$ cat src/rtl/xadc_scan_ctrl.sv
// xadc_scan_ctrl: walks a channel range through the XADC DRP reader,
// averages 2^k samples per channel and streams {ch, avg, err}.
module xadc_scan_ctrl #(
    parameter int START_CYCLES = 4,
    parameter int GAP_CYCLES   = 64,
    parameter int TIMEOUT_CYC  = 65535,
    parameter int MAX_AVG_LOG2 = 4
) (
    input  logic        clk200,
    input  logic        rst_n,
    input  logic        scan_start,
    input  logic        scan_abort,
    input  logic        continuous,
    input  logic [4:0]  first_ch,
    input  logic [5:0]  num_ch,
    input  logic [2:0]  avg_log2,
    output logic        rd_start,
    output logic [4:0]  rd_ch_sel,
    input  logic        rd_done,
    input  logic [11:0] rd_result,
    output logic        out_valid,
    input  logic        out_ready,
    output logic [4:0]  out_ch,
    output logic [11:0] out_data,
    output logic        out_err,
    output logic        busy,
    output logic        scan_done
);
    localparam int AW = 12 + MAX_AVG_LOG2;
    localparam int CW = MAX_AVG_LOG2 + 1;
    localparam int TW = $clog2(TIMEOUT_CYC + GAP_CYCLES + START_CYCLES + 1);

    typedef enum logic [2:0] {
        S_IDLE, S_REQ, S_WAIT, S_GAP, S_EMIT, S_NEXT
    } state_t;

    state_t        state, state_n;
    logic [TW-1:0] tmr;
    logic [4:0]    ch, first_q;
    logic [5:0]    nch_q, idx;
    logic [2:0]    avg_q;
    logic          cont_q;
    logic [AW-1:0] acc;
    logic [CW-1:0] cnt;
    logic          err;
    logic          abort_pend;
    logic          done_q;

    logic [2:0]    avg_in;
    logic [5:0]    nch_in;
    logic [CW-1:0] cnt_max;
    logic          req_end, gap_end, tmo;
    logic          sample_evt, last_sample, last_ch;

    assign avg_in      = (avg_log2 > 3'(MAX_AVG_LOG2)) ? 3'(MAX_AVG_LOG2) : avg_log2;
    assign nch_in      = (num_ch == 6'd0) ? 6'd1 : num_ch;
    assign cnt_max     = (CW'(1) << avg_q) - CW'(1);
    assign req_end     = (tmr == TW'(START_CYCLES - 1));
    assign gap_end     = (tmr == TW'(GAP_CYCLES));
    assign tmo         = (tmr == TW'(TIMEOUT_CYC - 1));
    assign sample_evt  = (state == S_WAIT) && (rd_done || tmo);
    assign last_sample = (cnt == cnt_max);
    assign last_ch     = (idx == nch_q - 6'd1);

    // State register
    always_ff @(posedge clk200 or negedge rst_n) begin
        if (!rst_n) state <= S_IDLE;
        else        state <= state_n;
    end

    // Next-state decode; an abort is only taken where no request is open
    always_comb begin
        state_n = state;
        case (state)
            S_IDLE: if (scan_start) state_n = S_GAP;
            S_GAP: begin
                if (abort_pend)   state_n = S_IDLE;
                else if (gap_end) state_n = S_REQ;
            end
            S_REQ:  if (req_end) state_n = S_WAIT;
            S_WAIT: if (sample_evt) state_n = last_sample ? S_EMIT : S_GAP;
            S_EMIT: if (out_ready) state_n = S_NEXT;
            S_NEXT: begin
                if (abort_pend || (last_ch && !cont_q)) state_n = S_IDLE;
                else                                   state_n = S_GAP;
            end
            default: state_n = S_IDLE;
        endcase
    end

    // Outputs decoded from state; beat fields are zero outside EMIT
    always_comb begin
        rd_start  = (state == S_REQ);
        rd_ch_sel = ch;
        out_valid = (state == S_EMIT);
        out_ch    = (state == S_EMIT) ? ch : 5'd0;
        out_data  = (state == S_EMIT) ? 12'(acc >> avg_q) : 12'd0;
        out_err   = (state == S_EMIT) ? err : 1'b0;
        busy      = (state != S_IDLE);
        scan_done = done_q;
    end

    // Shared phase timer: start width, reader timeout and settling gap
    always_ff @(posedge clk200 or negedge rst_n) begin
        if (!rst_n)
            tmr <= '0;
        else if (state_n != state)
            tmr <= '0;
        else if (state == S_REQ || state == S_WAIT || state == S_GAP)
            tmr <= tmr + TW'(1);
    end

    // Scan config, channel walk and per-channel accumulation
    always_ff @(posedge clk200 or negedge rst_n) begin
        if (!rst_n) begin
            ch      <= '0;
            first_q <= '0;
            nch_q   <= '0;
            idx     <= '0;
            avg_q   <= '0;
            cont_q  <= 1'b0;
            acc     <= '0;
            cnt     <= '0;
            err     <= 1'b0;
        end else begin
            case (state)
                S_IDLE: if (scan_start) begin
                    ch      <= first_ch;
                    first_q <= first_ch;
                    nch_q   <= nch_in;
                    idx     <= '0;
                    avg_q   <= avg_in;
                    cont_q  <= continuous;
                    acc     <= '0;
                    cnt     <= '0;
                    err     <= 1'b0;
                end
                S_WAIT: if (sample_evt) begin
                    cnt <= cnt + CW'(1);
                    if (rd_done) acc <= acc + AW'(rd_result);
                    else         err <= 1'b1;
                end
                S_NEXT: begin
                    acc <= '0;
                    cnt <= '0;
                    err <= 1'b0;
                    if (last_ch) begin
                        ch  <= first_q;
                        idx <= '0;
                    end else begin
                        ch  <= ch + 5'd1;
                        idx <= idx + 6'd1;
                    end
                end
                default: ;
            endcase
        end
    end

    // Pending abort flag and the end-of-scan pulse
    always_ff @(posedge clk200 or negedge rst_n) begin
        if (!rst_n) begin
            abort_pend <= 1'b0;
            done_q     <= 1'b0;
        end else begin
            if (state == S_IDLE)  abort_pend <= 1'b0;
            else if (scan_abort)  abort_pend <= 1'b1;
            done_q <= (state != S_IDLE) && (state_n == S_IDLE);
        end
    end

endmodule
$ cat config.mk
export PLATFORM = ihp-sg13g2
export DESIGN_NAME = xadc_scan_ctrl
export DESIGN_NICKNAME = d
export VERILOG_FILES = /design/src/rtl/xadc_scan_ctrl.sv
export SDC_FILE = /design/constraint.sdc
export NUM_CORES = 1
export LEC_CHECK = 0
export ABC_AREA = 1
export CORE_ASPECT_RATIO = 0.9
export CORE_UTILIZATION = 50
export DETAILED_ROUTE_END_ITERATION = 8
export DONT_BUFFER_PORTS = 1
export GPL_TIMING_DRIVEN = 0
export HOLD_SLACK_MARGIN = 0.05
export PLACE_DENSITY = 0.67
export SLEW_MARGIN = 20
export SYNTH_ARGS = -nofsm -noshare
export SYNTH_HDL_FRONTEND = slang
export SYNTH_SLANG_ARGS = --single-unit
$ cat constraint.sdc
create_clock -name clk200 -period 2.1 [get_ports clk200]
set_input_delay 0.21 -clock clk200 [delete_from_list [all_inputs] [get_ports clk200]]
set_output_delay 0.21 -clock clk200 [all_outputs]
set_load 0.05 [all_outputs]
# Word level (Yosys, flattened, before mapping)
# Index checks and enable logic that the tools add are counted.
# op_classes
add_sub_neg,7
n_lt_le_gt_ge,1
n_eq_ne,15
shifts,2
mux,35
reduce_logical,21
# op_table
operator,count
16-bit 2-to-1 mux,3
16-bit one-hot mux with 3 select lines,1
17-bit 2-to-1 mux,2
5-bit 2-to-1 mux,5
3-bit 2-to-1 mux,8
6-bit 2-to-1 mux,3
3-bit one-hot mux with 6 select lines,1
"17-bit by 1-bit adder with 17-bit output, second input constant",1
"17-bit by 16-bit == test with 1-bit output, second input constant",1
"17-bit by 2-bit == test with 1-bit output, second input constant",1
"17-bit by 7-bit == test with 1-bit output, second input constant",1
16-bit by 12-bit adder with 16-bit output,1
16-bit by 3-bit >> shifter with 12-bit output,1
5-bit one-hot mux with 3 select lines,1
12-bit 2-to-1 mux,1
6-bit one-hot mux with 2 select lines,1
"5-bit by 1-bit adder with 5-bit output, second input constant",2
5-bit one-hot mux with 2 select lines,1
"2-bit inequality test, second input constant",4
4-bit AND reduction,2
"6-bit by 1-bit adder with 6-bit output, second input constant",1
"3-bit by 2-bit == test with 1-bit output, second input constant",2
"3-bit == test, second input constant",2
6-bit == test,1
other kinds (19),34
# totals
ff_bits,70
input_bits,33
out_inout_bits,27

# Longest topological paths before layout
# Gate-level depths: netlist of run 1.
# logic_depth
word_depth,8
mapped_depth,18
mapped_depth_nobuf,18

# Worst setup path after synthesis of run 1
# Ideal clock, no wire load.
# synth_path
path_type,reg-to-reg
startpoint,register nch_q[1]
endpoint,register tmr[11]
setup_ns,0.127
arrival_ns,1.632
required_ns,1.973
path_slack_ns,0.341
stages_incl_launch_ff,16
n_path_buf,3
cell_sequence,dfrbpq_1 > nor2_2 > nand2b_2 > xnor2_1 > xnor2_1 > nor3_1 > nand2_2 > buf_8 > o21ai_1 > nand4_1 > xnor2_1 > nor2b_2 > buf_8 > nand2_2 > buf_8 > o21ai_1
# synth_between
elab_chain_len,8
# synth_lines
item,line,text
from (decl),40,"logic [5:0] nch_q, idx;"
from (signal assigned),130,nch_q <= nch_in;
6-bit by 1-bit subtractor with 6-bit output (*),63,assign last_ch = (idx == nch_q - 6'd1);
6-bit == test (*),63,
1-bit logical AND (*),84,if (abort_pend || (last_ch && !cont_q)) state_n = S_IDLE;
1-bit logical OR (*),84,
2-bit 2-to-1 mux (*),84,
3-bit one-hot mux with 6 select lines (*),74,case (state)
named net state_n[0],37,"state_t state, state_n;"
3-bit inequality test (*),107,else if (state_n != state)
17-bit 2-to-1 mux or 2-bit nonzero test (tied branches),--,
to (signal assigned),110,tmr <= tmr + TW'(1);
to (decl),38,logic [TW-1:0] tmr;
# The timed path passes the listed nets; every way through them passes the cells marked *.
# A chain may end at the register's enable or synchronous reset.

# Worst setup path in the final report of run 1
# layout_path
startpoint,register nch_q[0]
endpoint,register tmr[12]
# Same word-level chain as after synthesis.

==> flow_summary_export.csv, run 1 <==
group,metric,value,unit
die,start_util,52.4,%
setup_path,cp.arrival,2.19,ns
layout,utilization,61.2,%
sta,max_slew.worst_pin.slew,0.779,ns
sta,setup_tns,0,ns
setup_path,path_max_fanout,8,
global_route,antenna_found_initial,0,
setup_path,worstSetupEndpointType,"register",
clock_tree,root_buffer,"buf_4",
power,p_leak,439,nW
clock_tree,cts_tree,"done",
layout,final_nets,746,
detailed_routing,vias,4479,
setup_path,crit_family,"simple AND/OR/NAND/NOR gates",
sta,finalCriticalPeriod,1.99,ns
die,dieArea,26900,um2
die,die_h,157,um
power,seq_power_share,44.1,%
die,tap_cells,0,
setup_path,startpoint_type,"register",
synth,yosysWarnings,1,
die,fp.coreArea,15900,um2
global_route,grt_max_degree,48,
global_route,grt_pass1_vias,4267,
power,power_frac_comb,39.5,%
synth,seq_area_frac_synth,41.2,%
sta,fmax,504,MHz
global_route,grt_pass1_wl,26800,um
setup_path,slowest_stage,"dfrbpq_2",
setup_path,cp_cell_sequence,"nor2_2 > nand2b_2 > buf_1 > nor3_1 > xnor2_1 > nor3_2 > nand2_2 > o21ai_1 > nand4_1 > buf_2 > xnor2_1 > nor2b_2 > buf_8 > nand2_2 > buf_8 > buf_16 > o21ai_1",
setup_path,required,2.30,ns
sta,rsz0062_at_grt,"true",
setup_path,crit_buf_inv,5,
clock_tree,clock_path_buffers,2,
worst_hold_path,hold_path.class,"in2reg",
sta,setup_viol,0,
placed_design,dp_hpwl,12600,um
power,swShare,33.7,%
detailed_routing,drc,0,
placed_design,io_buffers,0,
sta,fin_ws,0.114,ns
status,violations,"max-fanout violations",
layout,area_growth,16.7,%
sta,slew_headroom,68.9,%
die,io_pins,60,
die,row_count,31,
global_route,grt_use_total,8.76,%
setup_path,slowest_delay,0.19,ns
global_route,grt_overflow_total,0,
sta,finClkSkew,0.00566,ns
setup_path,crit_type,"reg2reg",
sta,finalCritPeriodShare,94.6,%
synth,syn_avg_cell_area,13.4,um2
power,powerDensity,618,nW/um2
clock_tree,clkTransAtPathRegs,0.03,ns
placed_design,place_ws,-0.553,ns
job,max_cap_viol_count,0,
sta,hold_viol,0,
synth,ys_ff_latch,70,
detailed_routing,wl_per_cell,24.5,um
sta,drv_slew,0,
die,die_w,171,um
detailed_routing,drtIter0Drc,307,
clock_tree,clock-sinks,70,
power,power_switching,2.02,mW
detailed_routing,drt_pass1_iterations,5,
detailed_routing,ant_nets,0,
setup_path,reg2reg_slack,0.11,ns
power,p_clk_share,16.4,%
detailed_routing,drt-total-wl,17700,um
clock_tree,cts_buffers,17,
clock_tree,clock_latency,0.34,ns
synth,synthesis.nets,655,
sta,fanout_violations,1,
power,peakVddDrop,16.6,mV
layout,drive_above_1_share,12.1,%
synth,ys.flop_type,"dfrbpq_1",
status,status,"complete, but fails checks",
synth,synth_cell_types,31,
detailed_routing,viasPerCell,6.21,
clock_tree,htree_num_levels,4,
synth,mappedNetlistArea,8310,um2
placed_design,gp_congestion,0.467,
synth,synth_cells,622,
power,p_int,3.98,mW
layout,diodes,0,
flip-flops by register name, summed over array words and instances, names as in the netlist:
| register | flops |
|---|---|
| avg_q | 3 |
| cnt | 5 |
| idx | 6 |
| err | 1 |
| abort_pend | 1 |
| scan_done | 1 |
| first_q | 5 |
| rd_ch_sel | 5 |
| acc | 16 |
| state | 3 |
| cont_q | 1 |
| nch_q | 6 |
| tmr | 17 |
what timing repair did:
| item | CTS | global route |
|---|---|---|
| resized for setup | 38 | 19 |
| setup endpoints to repair | 39 | 43 |
| setup buffers | 16 | 10 |
| hold buffers | 21 | 0 |
| pin swaps | 14 | 18 |
| endpoints found under the hold margin | 69 | 0 |
per-layer routing:
| layer | up-vias | wire [um] | GRT usage (%) | share of wire (%) |
|---|---|---|---|---|
| Metal4 | 2 | 615 | 0.188 | 3.5 |
| Metal1 | 2294 | - | - | - |
| Metal2 | 2056 | 9390 | 22.0 | 53 |
| Metal5 | - | 2 | 0 | 0.011 |
| Metal3 | 127 | 7670 | 13.8 | 43 |
power by group through the flow:
stage	logic [mW]	clock network (mW)	registers, mW
floorplan	1.53	0	2.59
global placement	1.83	0	2.64
detailed placement	1.96	0	2.65
CTS	2.22	0.998	2.64
global route	2.60	1.06	2.68
finish	2.37	0.983	2.65
stage by stage:
step	total power [mW]	area [um2]	hold slack [ns]	cells
after floorplan	4.12	8310	0.278	622
after global placement	4.47	8310	0.292	622
after detailed placement	4.61	8450	0.291	641
after CTS	5.86	9470	0.0594	702
after global routing	6.34	9710	0.0692	721
final	6.00	9710	0.0714	721
Yosys cell counts, drive strengths merged, types with 14 or more instances:
| cell | n | area share [%] |
|---|---|---|
| nand2 | 104 | 9.3 |
| inv | 86 | 5.7 |
| o21ai | 75 | 8.2 |
| dfrbpq | 70 | 41 |
| nor2 | 50 | 4.6 |
| nand3 | 43 | 4.7 |
| a21oi | 39 | 4.3 |
| xnor2 | 29 | 5.1 |
| buf | 22 | 2.7 |
| nand2b | 20 | 2.2 |
| nor3 | 19 | 2.3 |
| nor2b | 14 | 1.6 |
layout by cell type (no fill, tap or decap), types with 6 or more instances in the layout:
cell type,count
a21oi_1,37
a221oi_1,6
buf_1,50
buf_2,12
buf_8,24
dfrbpq_1,65
dlygate4sd3_1,21
inv_1,89
inv_2,6
nand2_1,95
nand2_2,9
nand2b_1,19
nand3_1,43
nand3b_1,8
nand4_1,11
nor2_1,40
nor2_2,10
nor2b_1,9
nor3_1,14
o21ai_1,75
xnor2_1,29
worst paths after layout:
path / startpoint / endpoint / cells after the start
hold / removal: rd_done / err$_DFFE_PN0P_ / 3
max in group asynchronous: rst_n / tmr[2]$_DFFE_PN0P_ / 4
hold reg to reg: first_q[4]$_DFFE_PN0P_ / first_q[4]$_DFFE_PN0P_ / 2
min in group asynchronous: rst_n / acc[12]$_DFFE_PN0P_ / 2
setup reg to reg: nch_q[0]$_DFFE_PN0P_ / tmr[12]$_DFFE_PN0P_ / 17
setup / recovery: nch_q[0]$_DFFE_PN0P_ / tmr[12]$_DFFE_PN0P_ / 17
logic make-up after synthesis:
group                     Yosys count  share of synthesized area (%)
and+or+nand+nor                   279                           29.0
buffers and inverters             108                           8.45
DFF                                70                           41.2
AOI/OAI and AO/OA                 127                           14.5
xor gates and xnor gates           33                           5.76
muxes                               5                           1.09
worst reg2reg max path, delay by kind of cell (launching register included):
family,cells,stage delay (ns)
xor+xnor,2,0.19
compound gates,2,0.23
flops,1,0.19
buf+inv,5,0.46
simple gates,8,0.78
final cells by class:
class                   instances  area (um2)
fillers                       841        6160
multi-input cells             444        4260
flip-flops and latches         70        3440
repair buffers                 74         865
inverters                      86         484
clock buffers                  17         392
plain buffers                  20         212
clock inverters                10        54.4
(Power assumes the default switching activity.)
==> inputs of run 2 (changes only) <==
- CORE_UTILIZATION: 50 -> 64
- PLACE_DENSITY: 0.67 -> 0.83
==> run 2 against run 1 <==
Effect of this change: the flow finishes with violations (max-fanout violations, negative setup slack); clock-buffer cell count stayed put; critical path type unchanged; fmax is 7.2% lower; clock power is 0.5% lower; highest routed layer unchanged; routed wire length is 2.2% higher; register-to-register slack worse by 0.15 ns; cell count is 0.14% lower; first-iteration DRC count is 6.2% lower; total power is 2.5% higher; utilization is 16 points higher; sequential cell count stayed put.
==> flow_summary_export.csv, run 2 (synthesis gave the netlist of run 1 again) <==
group,metric,value,unit
status,status,"complete, but fails checks",
status,violations,"max-fanout violations, negative setup slack",
layout,final_nets,745,
layout,diodes,0,
die,die_h,143,um
worst_hold_path,hold_path.class,"in2reg",
job,max_cap_viol_count,0,
die,io_pins,60,
setup_path,worstSetupEndpointType,"register",
placed_design,dp.cells,641,
detailed_routing,metal3_length,7570,um
clock_tree,clock_latency,0.34,ns
die,die_w,155,um
global_route,grt_overflow_total,0,
layout,largest_reg_flops,17,
global_route,grt_use_total,10.9,%
setup_path,crit_type,"reg2reg",
sta,setup_viol,9,
detailed_routing,drtIter0Drc,288,
layout,multi_input_area,4240,um2
sta,finalCriticalPeriod,2.14,ns
power,power,6.15,mW
power,powerDensity,629,nW/um2
layout,final_common_cell,"nand2_1",
die,start_util,65.7,%
placed_design,gp_congestion,0.506,
layout,final_cell_mix,"nand2_1 (96), inv_1 (90), o21ai_1 (75)",
placed_design,io_buffers,0,
sta,fanout_violations,1,
die,tap_cells,0,
global_route,grt_pass1_wl,27400,um
detailed_routing,wl_per_cell,25.1,um
global_route,grt_pass1_vias,4334,
placed_design,dp_hpwl,12300,um
detailed_routing,drc,0,
die,row_count,28,
global_route,grt_max_degree,71,
clock_tree,htree_num_levels,4,
layout,largest_registers,"tmr (17), acc (16)",
layout,drive_above_1_share,12.4,%
setup_path,startpoint_type,"register",
clock_tree,clock-sinks,70,
detailed_routing,viasPerCell,6.55,
clock_tree,cts_buffers,17,
layout,instances_no_fill,720,
power,peakVddDrop,10.4,mV
sta,drv_slew,0,
layout,regArea,3440,um2
layout,fill_cells,491,
setup_path,required,2.30,ns
sta,fmax,467,MHz
layout,area_growth,17.6,%
sta,hold_viol,0,
detailed_routing,ant_nets,0,
power,p_leak,258,nW
sta,setup_tns,-0.179,ns
sta,slew_headroom,67.3,%
detailed_routing,wl_metal2,9260,um
die,dieArea,22200,um2
detailed_routing,wl_metal4,1210,um
sta,finClkSkew,0.00610,ns
setup_path,path_max_fanout,5,
clock_tree,clkTransAtPathRegs,0.03,ns
sta,holdWs,0.0658,ns
die,fp.coreArea,12700,um2
detailed_routing,drt_pass1_iterations,4,
clock_tree,root_buffer,"buf_4",
sta,fin_ws,-0.0401,ns
sta,max_slew.worst_pin.slew,0.819,ns
clock_tree,cts_tree,"done",
placed_design,place_ws,-0.478,ns
global_route,antenna_found_initial,0,
layout,largest_register,"tmr",
sta,finalCritPeriodShare,102,%
sta,rsz0062_at_grt,"true",
setup_path,cp.arrival,2.34,ns
detailed_routing,drt-total-wl,18100,um
detailed_routing,vias,4717,
clock_tree,clock_path_buffers,2,
==> run 2: final timing paths <==
check                                            to            startpoint  depth (start not counted)  slack [ns]
max                              tmr[2]$_DFFE_PN0P_  nch_q[1]$_DFFE_PN0P_                         19       -0.04
min                            nch_q[0]$_DFFE_PN0P_             num_ch[5]                          3        0.07
max reg2reg                      tmr[2]$_DFFE_PN0P_  nch_q[1]$_DFFE_PN0P_                         19       -0.04
min reg2reg                      cnt[2]$_DFFE_PN0P_    cnt[2]$_DFFE_PN0P_                          2        0.31
max in group asynchronous        acc[4]$_DFFE_PN0P_                 rst_n                          4        0.96
min in group asynchronous  rd_ch_sel[4]$_DFFE_PN0P_                 rst_n                          3        0.71
==> run 2: per-layer routing <==
metal / part of all wire, % / vias up / GRT usage (%)
Metal3: 42 / 262 / 15.8
Metal5: 0.19 / - / 0
Metal1: - / 2291 / -
Metal4: 6.7 / 9 / 0.211
Metal2: 51 / 2155 / 29.2
==> run 2: per-stage QoR <==
stage | util, % | area (um2)
after floorplan | - | 8310
after global placement | 65.7 | 8310
after detailed placement | 66.8 | 8450
after CTS | 75.0 | 9490
after global routing | 77.3 | 9770
final | 77.3 | 9770
==> run 2: cell type report <==
cell class | instances | area share [%]
Clock inverter | 10 | 0.557
Sequential cell | 70 | 35.2
Buffer | 21 | 2.43
Timing Repair Buffer | 72 | 9.47
Inverter | 86 | 4.94
Multi-Input combinational cell | 444 | 43.4
Clock buffer | 17 | 4.01
==> run 2: repair_timing <==
action                                  4_1_cts  5_1_grt
setup buffers                                12       10
hold buffers                                 20        0
cloned                                        0        0
endpoints found under the hold margin        92        0
endpoints found under the setup margin       37       40
pin swaps                                    16       17
resized for setup                            42       20
==> run 2: worst max-delay path, stage by stage (launching register included) <==
cell,delay (ns)
dfrbpq_2,0.19
nor2_2,0.07
nand2b_2,0.07
nor2_2,0.06
xor2_1,0.08
buf_1,0.09
and2_1,0.08
nor3_2,0.09
nand2_2,0.08
buf_8,0.09
buf_16,0.07
o21ai_1,0.14
nand4_1,0.18
xnor2_1,0.12
nor2b_2,0.16
buf_8,0.10
nand2_2,0.07
buf_4,0.09
buf_8,0.07
o21ai_1,0.10
==> run 2: where the power goes <==
part	internal (mW)	total, mW	switching (mW)
clock	0.588	0.978	0.389
combinational	1.14	2.52	1.38
sequential	2.35	2.65	0.302
total	4.08	6.15	2.07
